--- src/rtl/sram_mem_controller_pkg.sv ---
// sram_mem_controller_pkg: shared state encoding, defaults and address helper
package sram_mem_controller_pkg;
  typedef enum logic [1:0] {IDLE = 2'd0, LOW = 2'd1, HIGH = 2'd2, DONE = 2'd3} state_t;
  localparam logic [31:0] BASE_ADDR_DEF = 32'd1024;
  localparam int CNT_W = 4;
  function automatic logic [31:0] word_off(input logic [31:0] a, input logic [31:0] base);
    return (a - base) >> 2;
  endfunction
endpackage

--- src/rtl/sram_mem_controller_if.sv ---
// sram_mem_controller_if: MEM-stage request bus plus SRAM pin bundle
interface sram_mem_controller_if #(parameter int SRAM_AW = 18);
  logic rd_en;
  logic wr_en;
  logic [31:0] addr;
  logic [31:0] wr_data;
  logic [31:0] rd_data;
  logic ready;
  logic [SRAM_AW-1:0] sram_addr;
  logic [15:0] sram_dq_out;
  logic [15:0] sram_dq_in;
  logic sram_dq_oe;
  logic sram_we_n;
  modport slave (
    input rd_en, wr_en, addr, wr_data, sram_dq_in,
    output rd_data, ready, sram_addr, sram_dq_out, sram_dq_oe, sram_we_n
  );
  modport master (
    output rd_en, wr_en, addr, wr_data, sram_dq_in,
    input rd_data, ready, sram_addr, sram_dq_out, sram_dq_oe, sram_we_n
  );
endinterface

--- src/rtl/sram_mem_controller_wait_counter.sv ---
// sram_wait_counter: per-half-word wait-state counter with terminal flag
module sram_wait_counter
  import sram_mem_controller_pkg::*;
#(
  parameter int WAIT_CYCLES = 3
) (
  input  logic             clk,
  input  logic             rst,
  input  logic             clr,
  output logic [CNT_W-1:0] cnt,
  output logic             last
);
  always_ff @(posedge clk or negedge rst)
    if (!rst) cnt <= '0;
    else cnt <= clr ? '0 : cnt + 1'b1;
  assign last = cnt == CNT_W'(WAIT_CYCLES - 1);
endmodule

--- src/rtl/sram_mem_controller.sv ---
// sram_mem_controller: sequences 32-bit loads/stores as two 16-bit async SRAM accesses
module sram_mem_controller
  import sram_mem_controller_pkg::*;
#(
  parameter logic [31:0] BASE_ADDR   = BASE_ADDR_DEF,
  parameter int          SRAM_AW     = 18,
  parameter int          WAIT_CYCLES = 3
) (
  input logic clk,
  input logic rst,
  sram_mem_controller_if.slave bus
);
  state_t state, state_nx;
  logic [CNT_W-1:0] cnt;
  logic last, hold, busy, req;
  logic is_write, is_write_nx, oe_nx, we_n_nx;
  logic [15:0] wr_hi, wr_hi_nx, dq_nx;
  logic [31:0] rd_nx;
  logic [SRAM_AW-1:0] addr_nx, lo_addr;
  assign req = bus.rd_en | bus.wr_en;
  assign busy = state == LOW || state == HIGH;
  assign hold = cnt == CNT_W'(WAIT_CYCLES - 2);
  assign lo_addr = {(SRAM_AW-1)'(word_off(bus.addr, BASE_ADDR)), 1'b0};
  assign bus.ready = (state == IDLE && !req) || state == DONE;
  sram_wait_counter #(.WAIT_CYCLES(WAIT_CYCLES)) u_cnt (
    .clk(clk),
    .rst(rst),
    .clr(!busy || last),
    .cnt(cnt),
    .last(last)
  );
  always_ff @(posedge clk or negedge rst)
    if (!rst) state <= IDLE;
    else state <= state_nx;
  // DONE always returns to IDLE so a request still held from the finished instruction is not re-issued
  always_comb
    state_nx = state == IDLE ? (req ? LOW : IDLE) :
               state == LOW  ? (last ? HIGH : LOW) :
               state == HIGH ? (last ? DONE : HIGH) : IDLE;
  always_comb begin
    addr_nx = bus.sram_addr;
    dq_nx = bus.sram_dq_out;
    oe_nx = bus.sram_dq_oe;
    we_n_nx = bus.sram_we_n;
    rd_nx = bus.rd_data;
    is_write_nx = is_write;
    wr_hi_nx = wr_hi;
    if (state == IDLE && req) begin
      is_write_nx = bus.wr_en;
      wr_hi_nx = bus.wr_data[31:16];
      addr_nx = lo_addr;
      dq_nx = bus.wr_data[15:0];
      oe_nx = bus.wr_en;
      we_n_nx = !bus.wr_en;
    end else if (busy && last && state == LOW) begin
      rd_nx[15:0] = is_write ? bus.rd_data[15:0] : bus.sram_dq_in;
      addr_nx[0] = 1'b1;
      dq_nx = wr_hi;
      we_n_nx = !is_write;
    end else if (busy && last) begin
      rd_nx[31:16] = is_write ? bus.rd_data[31:16] : bus.sram_dq_in;
      oe_nx = 1'b0;
      we_n_nx = 1'b1;
    end else if (busy && hold) begin
      we_n_nx = 1'b1;
    end
  end
  // strobe rises one cycle before address/data move, giving a write-hold cycle
  always_ff @(posedge clk or negedge rst)
    if (!rst) begin
      bus.sram_addr <= '0;
      bus.sram_dq_out <= '0;
      bus.sram_dq_oe <= 1'b0;
      bus.sram_we_n <= 1'b1;
      bus.rd_data <= '0;
      is_write <= 1'b0;
      wr_hi <= '0;
    end else begin
      bus.sram_addr <= addr_nx;
      bus.sram_dq_out <= dq_nx;
      bus.sram_dq_oe <= oe_nx;
      bus.sram_we_n <= we_n_nx;
      bus.rd_data <= rd_nx;
      is_write <= is_write_nx;
      wr_hi <= wr_hi_nx;
    end
endmodule
--- src/flat_wrapper.sv ---
// flat-port wrapper written by rule: the top's interface ports become plain ports
module sram_mem_controller_flat import sram_mem_controller_pkg::*;
#(
  parameter logic [31:0] BASE_ADDR   = BASE_ADDR_DEF,
  parameter int          SRAM_AW     = 18,
  parameter int          WAIT_CYCLES = 3
)
  (clk, rst, bus_rd_en, bus_wr_en, bus_addr, bus_wr_data, bus_sram_dq_in, bus_rd_data, bus_ready, bus_sram_addr, bus_sram_dq_out, bus_sram_dq_oe, bus_sram_we_n);
  sram_mem_controller_if #(.SRAM_AW(SRAM_AW)) bus_i ();
  input logic clk;
  input logic rst;
  input wire logic [$bits(bus_i.rd_en)-1:0] bus_rd_en;
  input wire logic [$bits(bus_i.wr_en)-1:0] bus_wr_en;
  input wire logic [$bits(bus_i.addr)-1:0] bus_addr;
  input wire logic [$bits(bus_i.wr_data)-1:0] bus_wr_data;
  input wire logic [$bits(bus_i.sram_dq_in)-1:0] bus_sram_dq_in;
  output wire logic [$bits(bus_i.rd_data)-1:0] bus_rd_data;
  output wire logic [$bits(bus_i.ready)-1:0] bus_ready;
  output wire logic [$bits(bus_i.sram_addr)-1:0] bus_sram_addr;
  output wire logic [$bits(bus_i.sram_dq_out)-1:0] bus_sram_dq_out;
  output wire logic [$bits(bus_i.sram_dq_oe)-1:0] bus_sram_dq_oe;
  output wire logic [$bits(bus_i.sram_we_n)-1:0] bus_sram_we_n;
  assign bus_i.rd_en = bus_rd_en;
  assign bus_i.wr_en = bus_wr_en;
  assign bus_i.addr = bus_addr;
  assign bus_i.wr_data = bus_wr_data;
  assign bus_i.sram_dq_in = bus_sram_dq_in;
  assign bus_rd_data = bus_i.rd_data;
  assign bus_ready = bus_i.ready;
  assign bus_sram_addr = bus_i.sram_addr;
  assign bus_sram_dq_out = bus_i.sram_dq_out;
  assign bus_sram_dq_oe = bus_i.sram_dq_oe;
  assign bus_sram_we_n = bus_i.sram_we_n;
  sram_mem_controller #(.BASE_ADDR(BASE_ADDR), .SRAM_AW(SRAM_AW), .WAIT_CYCLES(WAIT_CYCLES)) u_core (.clk(clk), .rst(rst), .bus(bus_i));
endmodule
--- config.mk ---
export PLATFORM = asap7
export DESIGN_NAME = sram_mem_controller_flat
export DESIGN_NICKNAME = d
export VERILOG_FILES = /design/src/rtl/sram_mem_controller_pkg.sv /design/src/rtl/sram_mem_controller_if.sv /design/src/rtl/sram_mem_controller_wait_counter.sv /design/src/rtl/sram_mem_controller.sv /design/src/flat_wrapper.sv
export SDC_FILE = /design/constraint.sdc
export NUM_CORES = 1
export LEC_CHECK = 0
export BUFFER_PORTS_ARGS = -buffer_cell BUFx4_ASAP7_75t_R
export CORE_ASPECT_RATIO = 0.75
export CORE_MARGIN = 1
export CORE_UTILIZATION = 53
export CORNER = TC
export CTS_CLUSTER_SIZE = 12
export DETAILED_ROUTE_END_ITERATION = 12
export MAX_ROUTING_LAYER = M5
export PLACE_DENSITY = 0.82
export SYNTH_ARGS = -nofsm -noshare
export SYNTH_HDL_FRONTEND = slang
export SYNTH_SLANG_ARGS = --single-unit
--- constraint.sdc ---
# times in ps, capacitances in fF
create_clock -name clk -period 301 [get_ports clk]
set_input_delay 30.1 -clock clk [delete_from_list [all_inputs] [get_ports clk]]
set_output_delay 30.1 -clock clk [all_outputs]
set_load 10 [all_outputs]
# --- Word-level counts from Yosys, hierarchy flattened ---
# Cells that the tools add are included.
word_totals:
  reg_bits: 91
  latchBits: 0
  ramBits: 0
  romBits: 0
  input_bits: 84
  out_inout_bits: 69
  word_cells: 60
  n_memories: 0
op_classes:
  n_addsub: 2
  multipliers: 0
  div_mod_pow: 0
  n_lt_le_gt_ge: 0
  eq_ne: 6
  n_shift: 0
  n_mux: 18
  n_bitwise: 4
  reduce_logical: 19
op_table:
  columns: ["op", "count"]
  rows:
  - ["two-way mux 16 bit", 2]
  - ["subtractor 19 x 11 -> 19 bit, second input constant", 1]
  - ["two-way mux 1 bit", 11]
  - ["two-way mux 2 bit", 4]
  - ["logical AND 1 bit", 5]
  - ["adder 4 x 1 -> 4 bit, second input constant", 1]
  - ["== test 2 bit, second input constant", 2]
  - ["== test 4 x 1 -> 1 bit, second input constant", 1]
  - ["== test 4 x 2 -> 1 bit, second input constant", 1]
  - ["zero test 1 bit", 4]
  - ["two-way mux 4 bit", 1]
  - ["AND reduction 4 bit", 1]
  - ["nonzero test 2 bit", 2]
  - ["nonzero test 4 bit", 1]
  - ["logical OR 1 bit", 3]
  - ["inverter 1 bit", 3]
  - ["AND reduction 3 bit", 1]
  - ["== test 2 x 1 -> 1 bit, second input constant", 1]
  - ["zero test 2 bit", 1]
  - ["inequality test 2 x 1 -> 1 bit, second input constant", 1]
  - ["AND reduction 2 bit", 1]
  - ["OR 1 bit", 1]

# --- Depth between registers and ports, before layout ---
# Gate-level depths: netlist (run 1).
depth:
  depth_word: 7
  depth_mapped: 7
  mapped_depth_nobuf: 4

# --- Cells and area by module ---
# From an unflattened synthesis (run 1), not the netlist that was laid out.
hier_totals:
  hier_cells: 421
  area_unflattened_um2: 61.280
by_module_without_submodules:
  columns: ["mod", "n_inst", "cells_each", "area_per_inst_um2", "seq_area_each_um2"]
  rows:
  - ["sram_mem_controller", 1, 402, 58.407, 32.980]
  - ["sram_wait_counter", 1, 19, 2.872, 1.516]

# --- Least setup slack after synthesis (run 1) ---
# Ideal clock, no wire load.
synth_path:
  path_type: "reg2reg"
  start: "register u_core.u_cnt.cnt[2]"
  end: "register, netlist name u_core.bus.rd_data[13]"
  t_arrival_ps: 221.1
  required_time_ps: 280.6
  path_slack_ps: 59.5
  stages_incl_launch_ff: 6
  cell_sequence: "DFFASRHQNx1 > AND2x4 > AND5x2 > BUFx6f > AND3x1 > AO21x1"
synth_via:
  elab_chain_cells: 4
synth_rtl:
  columns: ["item", "line_no", "source"]
  rows:
  - ["start, declared", "sram_mem_controller_wait_counter.sv:10", "output logic [CNT_W-1:0] cnt,"]
  - ["start signal, assigned", "sram_mem_controller_wait_counter.sv:15", "else cnt <= clr ? '0 : cnt + 1'b1;"]
  - ["== test 4 x 2 -> 1 bit", "sram_mem_controller_wait_counter.sv:16", "assign last = cnt == CNT_W'(WAIT_CYCLES - 1);"]
  - ["logical AND 1 bit (2 in a row)", "sram_mem_controller.sv:55", "end else if (busy && last && state == LOW) begin"]
  - ["AND reduction 3 bit (no line)", null, null]
# Every way passes these cells.
# A chain may end at the register's enable or synchronous reset.

# --- Final worst setup path (run 1) ---
layout_path:
  start: "register u_core.state[1]"
  end: "output bus_ready"
layout_via:
  elab_chain_cells: 3
layout_rtl:
  columns: ["item", "line_no", "source"]
  rows:
  - ["start, declared", "sram_mem_controller.sv:13", "state_t state, state_nx;"]
  - ["start signal, assigned", "sram_mem_controller.sv:34", "else state <= state_nx;"]
  - ["zero test 2 bit", "sram_mem_controller.sv:24", "assign bus.ready = (state == IDLE && !req) || state == DONE;"]
  - ["logical AND 1 bit", "sram_mem_controller.sv:24", null]
  - ["logical OR 1 bit (*)", "sram_mem_controller.sv:24", null]
  - ["end, declared", "flat_wrapper.sv:18", "output wire logic [$bits(bus_i.ready)-1:0] bus_ready;"]
# Every way passes the cells marked *; elsewhere a longest branch is shown, timed or not.

==> impl_metrics.toml, run 1 <==
[synth]
seq_area_frac_synth = 0.543
synth-seq-cells = 91
synthArstFlopShare = 1.00
synth.cell_area_um2 = 63.5
yosysTopAreaCell = "DFFASRHQNx1"
synth_flop_cell = "DFFASRHQNx1"
synth_most_common_cell = "DFFASRHQNx1"
yosysTopAreaCellShare = 0.543
synth_common_cells = "91 x DFFASRHQNx1, 72 x INVx1, 55 x AO21x1"
synth.area.top_cells = "DFFASRHQNx1 54%, AO21x1 7.6%, AND3x1 6.5%, INVx1 5.0%, AOI21x1 3.3%"
avgSynthCellArea_um2 = 0.151
ys_warn_count = 1
synth_cell_type_count = 33
syn_inst = 421

[die]
die_area_um2 = 168
initial_core_util = 0.550
die_width_um = 14.6
fp.coreArea_um2 = 116
dieHeight_um = 11.5
ioPinCount = 153
row_count = 34

[sta]
clock_skew_ps = 4.17
tightest_slew_ps = 157
hold_viol = 0
fmax_ghz = 3.41
setup_ws_ps = 7.51
whs_ps = 3.68
period_needed_ps = 293
rsz0062_at_grt = "no"
setup_viol_count_final = 0
setup_tns_ps = 0
drv_slew = 0
period_share = 0.975
relSlewSlack = 0.508

[global_routing]
grt_max_degree = 53
grt_pass1_wl_mm = 2.23
m4_usage = 0.0391
globalRouteOverflowTotal = 0
m3_usage = 0.200
grt_pass1_vias = 4601
grt_use_m2 = 0.228
track_usage = 0.132
globalRoute.busiestLayer = "M2"

[detailed_routing]
drt_pass1_iterations = 4
post_drt_wl_per_cell_um = 1.82
vias_per_cell = 6.38
postRouteAntennaNets = 0
first_iter_violations = 125
vias = 4905
wl_mm = 1.40
remaining_drc_errors = 0

[cells_and_area]
multiInputGateArea_um2 = 22.5
num-fill-cells = 547
regArea_um2 = 34.5
fin_cells = 769
num-nets-final = 780
finish.utilization = 0.757
design_area_um2 = 87.4
diodes = 0
areaGrowthSynthToFinish_pct = 37.6
drive_gt1_frac = 0.369

[placed_design]
portBuffers = 137
pre_cts_ws_ps = 27.0
dpl-instance-area_um2 = 81.6
placed_cells = 700
place.gp.congestion = 0.634
dp_hpwl_mm = 1.00

[clocking]
clk_pin_slew_ps = 26
cts_setup_buffers = 0
cts_tree = "done"
numCtsBuffers = 9
clockRootBuffer = "BUFx4"
cts_sinks = 91
h-tree-depth = 3
cts.path.max_buffers = 2
clk_latency_ps = 64
cts-resized-gates = 0

[critical_path]
crit_required_ps = 271
crit_path_max_fanout = 18
crit_type = "flip-flop to output pin"
critPathCaptureType = "output pin"
cp-start-kind = "flip-flop"
crit_arrival_ps = 263

[power_and_ir_drop]
powerDensity_mw_per_mm2 = 24600
power.total_mw = 2.15
p_leak_nw = 63.6
vdd_ir_drop_max_uv = 6560

[job]
drv_cap = 0

[min_path]
hp-class = "primary input to flip-flop"

[status]
status = "finished, final reports clean"
report_power, final:
part,leakage (nW),internal [mW],total [mW],switching (mW)
Combinational,45.9,0.483,1.27,0.784
Clock,2.48,0.113,0.228,0.115
Sequential,15.2,0.554,0.656,0.102
sequential cells by signal (all words and copies together), names as in the netlist:
register	cells
u_core.state	2
u_core.bus.rd_data	32
u_core.bus.sram_addr	18
u_core.u_cnt.cnt	4
u_core.bus.sram_dq_out	16
u_core.wr_hi	16
u_core.bus.sram_dq_oe	1
u_core.bus.sram_we_n	1
u_core.is_write	1
path summary, 6_finish.rpt:
| check | startpoint | endpoint | slack (ps) | cells after the start |
|---|---|---|---|---|
| max reg2reg | u_core.state[0] | u_core.bus.sram_dq_out[13] | 20 | 5 |
| min reg2reg | u_core.bus.sram_addr[12] | u_core.bus.sram_addr[12] | 57 | 1 |
| min in group asynchronous | rst | u_core.bus.rd_data[11] | 5 | 3 |
| min | bus_sram_dq_in[1] | u_core.bus.rd_data[17] | 4 | 3 |
| max | u_core.state[1] | bus_ready | 8 | 3 |
| max in group asynchronous | rst | u_core.wr_hi[14] | 176 | 4 |
cell type report:
class	instances	share of cell area
Clock inverter	2	0.00183
Multi-Input combinational cell	225	0.257
Tie cell	91	0.0455
Clock buffer	14	0.0203
Inverter	75	0.0382
Timing Repair Buffer	203	0.220
Tap cell	68	0.0227
Sequential cell	91	0.395
worst max-delay path, cell delays in order (launching register included):
cell and delay, ps:
DFFASRHQNx1 89, AND2x4 46, AO21x1 27, BUFx4 36
cell families (layout without fill, tap and decap cells):
logic type | Yosys count | in the layout | share of synthesized area
flip-flops | 91 | 91 | 0.543
AND/OR/NAND/NOR | 106 | 106 | 0.158
AO/OA/AOI/OAI | 112 | 112 | 0.178
XOR/XNOR | 7 | 7 | 0.0181
other | 1 | 91 | 0.000689
buffers and inverters | 104 | 294 | 0.102
routing by layer:
metal	share of wire	wire (um)
M5	0.051	71
M2	0.34	476
M6	0	0
M4	0.12	166
M7	0	0
M3	0.49	685
cells in the final DEF, fill, tap and decap left out, types with 14 or more instances in the layout:
cell / netlist / layout
AO21x1: 55 / 55
INVx1: 72 / 72
NOR2x1: 16 / 16
AOI21x1: 18 / 18
AND3x1: 47 / 47
NAND2x1: 22 / 22
AO32x1: 14 / 14
BUFx4: 0 / 146
BUFx2: 13 / 54
TIEHIx1: 1 / 91
DFFASRHQNx1: 91 / 91
timing repair:
action,CTS,global route
setup endpoints to repair,0,0
hold endpoints to repair,89,13
hold buffers,41,12
Note: power is estimated with default switching activity, not from simulation.
==> run 2, diff against run 1 <==
--- a/config.mk
+++ b/config.mk
@@ -10,10 +10,12 @@
 export CORE_MARGIN = 1
 export CORE_UTILIZATION = 53
 export CORNER = TC
+export CTS_CLUSTER_DIAMETER = 20
 export CTS_CLUSTER_SIZE = 12
 export DETAILED_ROUTE_END_ITERATION = 12
 export MAX_ROUTING_LAYER = M5
 export PLACE_DENSITY = 0.82
+export RECOVER_POWER = 50
 export SYNTH_ARGS = -nofsm -noshare
 export SYNTH_HDL_FRONTEND = slang
 export SYNTH_SLANG_ARGS = --single-unit
==> run 2 against run 1 <==
Effect of this change: count of clock-buffer cells in the layout unchanged; register-to-register slack got worse by 8 ps; non-clock buffer count unchanged; critical path type unchanged; critical endpoint unchanged; highest routed layer unchanged.
==> impl_metrics.toml, run 2 (synthesized netlist as in run 1, its figures left out) <==
[status]
status = "finished, final reports clean"

[critical_path]
path_cells = "AND2x4 > AO21x1 > BUFx4"
crit_required_ps = 271
critPathCaptureType = "output pin"
reg2reg_slack_ps = 13
slowest_stage = "DFFASRHQNx1"
critPathBufInv = 1
crit_type = "flip-flop to output pin"
rr_worst_depth = 5
cp-start-kind = "flip-flop"
path_delay_family = "flip-flops"
r2r-end = "u_core.bus.rd_data[10]"
critPathMaxStageDelay_ps = 86
timing.rr.start = "u_core.u_cnt.cnt[2]"
crit_path_max_fanout = 18
crit_arrival_ps = 260

[sta]
clock_skew_ps = 3.85
fmax_ghz = 3.45
setup_viol_count_final = 0
period_share = 0.962
hold_viol = 0
tightest_slew_ps = 253
drv_slew = 0
relSlewSlack = 0.210
rsz0062_at_grt = "no"
setup_tns_ps = 0
period_needed_ps = 290

[job]
drv_cap = 0

[detailed_routing]
vias_per_cell = 6.36
dr_wl_m3_um = 686
post_drt_wl_per_cell_um = 1.82
wl_mm = 1.40
first_iter_violations = 115
postRouteAntennaNets = 0
wl_m2_um = 474
drt_pass1_iterations = 4
remaining_drc_errors = 0
vias = 4891
wl_m4_um = 168

[global_routing]
grt_max_degree = 53
grt_pass1_vias = 4601
track_usage = 0.132
grt_pass1_wl_mm = 2.23
globalRouteOverflowTotal = 0

[clocking]
h-tree-depth = 3
cts_tree = "done"
cts_sinks = 91
cts-resized-gates = 0
cts.path.max_buffers = 2
clk_latency_ps = 64
clk_pin_slew_ps = 27
clockRootBuffer = "BUFx4"
numCtsBuffers = 9

[min_path]
hold_path_end = "u_core.bus.rd_data[14]"
hold_start = "bus_sram_dq_in[14]"
hold_path_depth = 3
hp-class = "primary input to flip-flop"

[power_and_ir_drop]
vdd_ir_drop_max_uv = 6460
powerDensity_mw_per_mm2 = 24600
p_leak_nw = 61.4
power.total_mw = 2.12

[cells_and_area]
layout_common_cells = "116 x BUFx4, 91 x DFFASRHQNx1, 91 x TIEHIx1"
areaGrowthSynthToFinish_pct = 35.9
fin_cells = 769
largest_reg_flops = 32
drive_gt1_frac = 0.368
regArea_um2 = 34.5
num-nets-final = 780
diodes = 0
num-fill-cells = 572
regMostFlops = "u_core.bus.rd_data"
multiInputGateArea_um2 = 22.3
final_common_cell = "BUFx4"
top_regs = "u_core.bus.rd_data: 32 flops, u_core.bus.sram_addr: 18 flops"

[die]
initial_core_util = 0.550
ioPinCount = 153
row_count = 34
fp.coreArea_um2 = 116
dieHeight_um = 11.5
die_width_um = 14.6
die_area_um2 = 168

[placed_design]
place.gp.congestion = 0.634
portBuffers = 137
placed_cells = 700
dp_hpwl_mm = 1.00
run 2: cell count changes in the layout (fill, tap and decap cells not counted):
cell    change
AND5x1      +1
AND5x2      -1
BUFx2      +33
BUFx3       -3
BUFx4      -30
run 2: power breakdown:
part	internal, mW	leakage [nW]	switching (mW)	total (mW)
registers	0.554	15.2	0.101	0.655
clock network	0.113	2.48	0.116	0.228
logic	0.454	43.7	0.783	1.24
total	1.12	61.4	0.999	2.12
run 2: area by class of cell:
| cell class | count | share of cell area |
|---|---|---|
| flip-flops and latches | 91 | 0.400 |
| multi-input cells | 225 | 0.258 |
| repair buffers | 203 | 0.212 |
| tie cells | 91 | 0.0461 |
| inverters | 75 | 0.0387 |
| well taps | 68 | 0.0230 |
| clock buffers | 14 | 0.0206 |
| clock inverters | 2 | 0.00186 |
run 2: what timing repair did:
item                      4_1_cts  5_1_grt
hold buffers                   41       12
hold endpoints to repair       89       13
setup buffers                   0        0
run 2: routing by layer:
layer / share of wire / track usage / up-vias
M4: 0.12 / 0.0391 / 84
M1: - / - / 1836
M2: 0.34 / 0.228 / 2605
M7: 0 / - / -
M3: 0.49 / 0.200 / 366
M5: 0.049 / 0.0329 / 0
M6: 0 / - / 0
run 2: per-stage QoR:
step	utilization	instance area (um2)	setup slack (ps)	hold WS, ps
finish	0.748	86.3	11.3	3.56
global route	0.748	86.3	3.30	0.327
CTS	0.749	86.6	7.73	0.207
detailed placement	0.707	81.6	27.0	55.6
global placement	0.707	81.6	28.6	56.6
floorplan	-	67.5	59.5	3.43
run 2: tightest hold or removal path, cell delays in order:
cell	delay, ps
BUFx4	22
AND3x1	16
AO21x1	18
run 2: how the worst max path moves through the flow:
stage	startpoint	endpoint	slack (ps)	depth (start not counted)
CTS	u_core.state[1]	bus_ready	8	3
global placement	u_core.state[0]	u_core.bus.sram_dq_out[14]	29	5
global route	u_core.state[1]	bus_ready	3	3
finish	u_core.state[1]	bus_ready	11	3
floorplan	u_core.u_cnt.cnt[2]	u_core.bus.rd_data[13]	59	5
detailed placement	u_core.state[0]	u_core.bus.sram_dq_out[13]	27	5
==> run 3, diff against run 2 <==
--- a/config.mk
+++ b/config.mk
@@ -8,13 +8,13 @@
 export BUFFER_PORTS_ARGS = -buffer_cell BUFx4_ASAP7_75t_R
 export CORE_ASPECT_RATIO = 0.75
 export CORE_MARGIN = 1
-export CORE_UTILIZATION = 53
+export CORE_UTILIZATION = 57
 export CORNER = TC
 export CTS_CLUSTER_DIAMETER = 20
 export CTS_CLUSTER_SIZE = 12
 export DETAILED_ROUTE_END_ITERATION = 12
 export MAX_ROUTING_LAYER = M5
-export PLACE_DENSITY = 0.82
+export PLACE_DENSITY = 0.93
 export RECOVER_POWER = 50
 export SYNTH_ARGS = -nofsm -noshare
 export SYNTH_HDL_FRONTEND = slang
==> constraint.sdc (replaced) <==
# times in ps, capacitances in fF
create_clock -name clk -period 365 [get_ports clk]
set_input_delay 36.5 -clock clk [delete_from_list [all_inputs] [get_ports clk]]
set_output_delay 36.5 -clock clk [all_outputs]
set_load 10 [all_outputs]
==> run 3 against run 2 <==
Effect of this change: utilization up 3.2 points; critical path type unchanged; combinational power down 19%; highest routed layer unchanged; power down 19%; critical endpoint unchanged; clock skew up 0.37 ps.
==> impl_metrics.toml, run 3 (synthesized netlist as in run 1, its figures left out) <==
[status]
status = "finished, final reports clean"

[placed_design]
pre_cts_ws_ps = 53.3
dpl-instance-area_um2 = 81.1
place.gp.congestion = 0.622
portBuffers = 137
dp_hpwl_mm = 1.01
placed_cells = 693

[die]
die_width_um = 14.2
fp.coreArea_um2 = 108
die_area_um2 = 158
dieHeight_um = 11.1
ioPinCount = 153
initial_core_util = 0.587
row_count = 33

[clocking]
cts_sinks = 91
clk_pin_slew_ps = 26
cts_tree = "done"
h-tree-depth = 3
clockRootBuffer = "BUFx4"
hold_buffers = 32
cts-resized-gates = 0
numCtsBuffers = 9
cts.path.max_buffers = 2
clk_latency_ps = 65
cts_setup_buffers = 0

[critical_path]
slowest_stage = "DFFASRHQNx1"
crit_type = "flip-flop to output pin"
critPathMaxStageDelay_ps = 94
crit_path_max_fanout = 34
crit_arrival_ps = 285
path_cells = "AND2x4 > AO21x1 > BUFx4"
critPathCaptureType = "output pin"
cp-start-kind = "flip-flop"
crit_required_ps = 329

[cells_and_area]
design_area_um2 = 84.4
areaGrowthSynthToFinish_pct = 32.9
multiInputGateArea_um2 = 22.3
num-fill-cells = 471
largest_reg_flops = 32
top_regs = "u_core.bus.rd_data: 32 flops, u_core.bus.sram_addr: 18 flops"
fin_cells = 747
num-nets-final = 760
final_common_cell = "BUFx4"
regMostFlops = "u_core.bus.rd_data"
finish.utilization = 0.780
layout_common_cells = "116 x BUFx4, 91 x DFFASRHQNx1, 91 x TIEHIx1"
drive_gt1_frac = 0.349
diodes = 0
regArea_um2 = 34.5

[power_and_ir_drop]
p_sw_frac = 0.480
power.internal_uw = 894
switchingPower_uw = 826
seq_power_share = 0.316
power_frac_comb = 0.585
p_leak_nw = 59.1
power_frac_clock = 0.099
powerDensity_mw_per_mm2 = 20400
power.total_mw = 1.72
vdd_ir_drop_max_uv = 5390

[detailed_routing]
vias = 4908
post_drt_wl_per_cell_um = 1.89
postRouteAntennaNets = 0
first_iter_violations = 111
wl_mm = 1.41
remaining_drc_errors = 0
vias_per_cell = 6.57
drt_pass1_iterations = 4

[global_routing]
grt_pass1_vias = 4743
globalRouteOverflowTotal = 0
track_usage = 0.148
grt_pass1_wl_mm = 2.30
grt_max_degree = 62

[sta]
clock_skew_ps = 4.22
tightest_slew_ps = 294
drv_slew = 0
hold_viol = 0
setup_tns_ps = 0
relSlewSlack = 0.0800
period_needed_ps = 322
whs_ps = 6.22
rsz0062_at_grt = "no"
setup_viol_count_final = 0
period_share = 0.881
setup_ws_ps = 43.3
fmax_ghz = 3.11

[job]
drv_cap = 0

[min_path]
hp-class = "primary input to flip-flop"
[run 3: layer usage]
metal	part of all wire	routed length [um]	up-vias	global-route usage
M1	-	-	1794	-
M4	0.15	206	93	0.0486
M2	0.32	455	2591	0.252
M5	0.055	78	0	0.0400
M7	0	0	-	-
M3	0.48	672	430	0.221
M6	0	0	0	-
[run 3: area by class of cell]
type / instances / area share
Timing Repair Buffer: 183 / 0.198
Tap cell: 66 / 0.0228
Clock buffer: 13 / 0.0171
Inverter: 75 / 0.0396
Sequential cell: 91 / 0.409
Clock inverter: 3 / 0.00294
Multi-Input combinational cell: 225 / 0.264
Tie cell: 91 / 0.0472
[run 3: worst paths after layout]
check / startpoint / endpoint / slack (ps) / depth (start not counted)
hold / removal: bus_addr[18] / u_core.bus.sram_addr[17] / 6 / 3
min in group asynchronous: rst / u_core.bus.rd_data[6] / 23 / 2
setup reg to reg: u_core.state[0] / u_core.bus.sram_addr[15] / 50 / 5
hold reg to reg: u_core.bus.sram_addr[11] / u_core.bus.sram_addr[11] / 58 / 1
max in group asynchronous: rst / u_core.bus.rd_data[28] / 146 / 3
setup / recovery: u_core.state[0] / bus_ready / 43 / 3
[run 3: power groups by stage]
stage / logic [mW] / registers [mW] / clock network [mW]
after floorplan: 0.838 / 0.528 / 0
after global placement: 1.01 / 0.549 / 0
after detailed placement: 1.02 / 0.553 / 0
after CTS: 1.03 / 0.544 / 0.171
after global routing: 1.04 / 0.551 / 0.179
final: 1.01 / 0.544 / 0.170
[run 3: critical path: cells and delay by family, from the launching register on]
family	cells	cell delay [ps]
compound gates	1	31
buf+inv	1	36
flops	1	94
simple gates	1	54
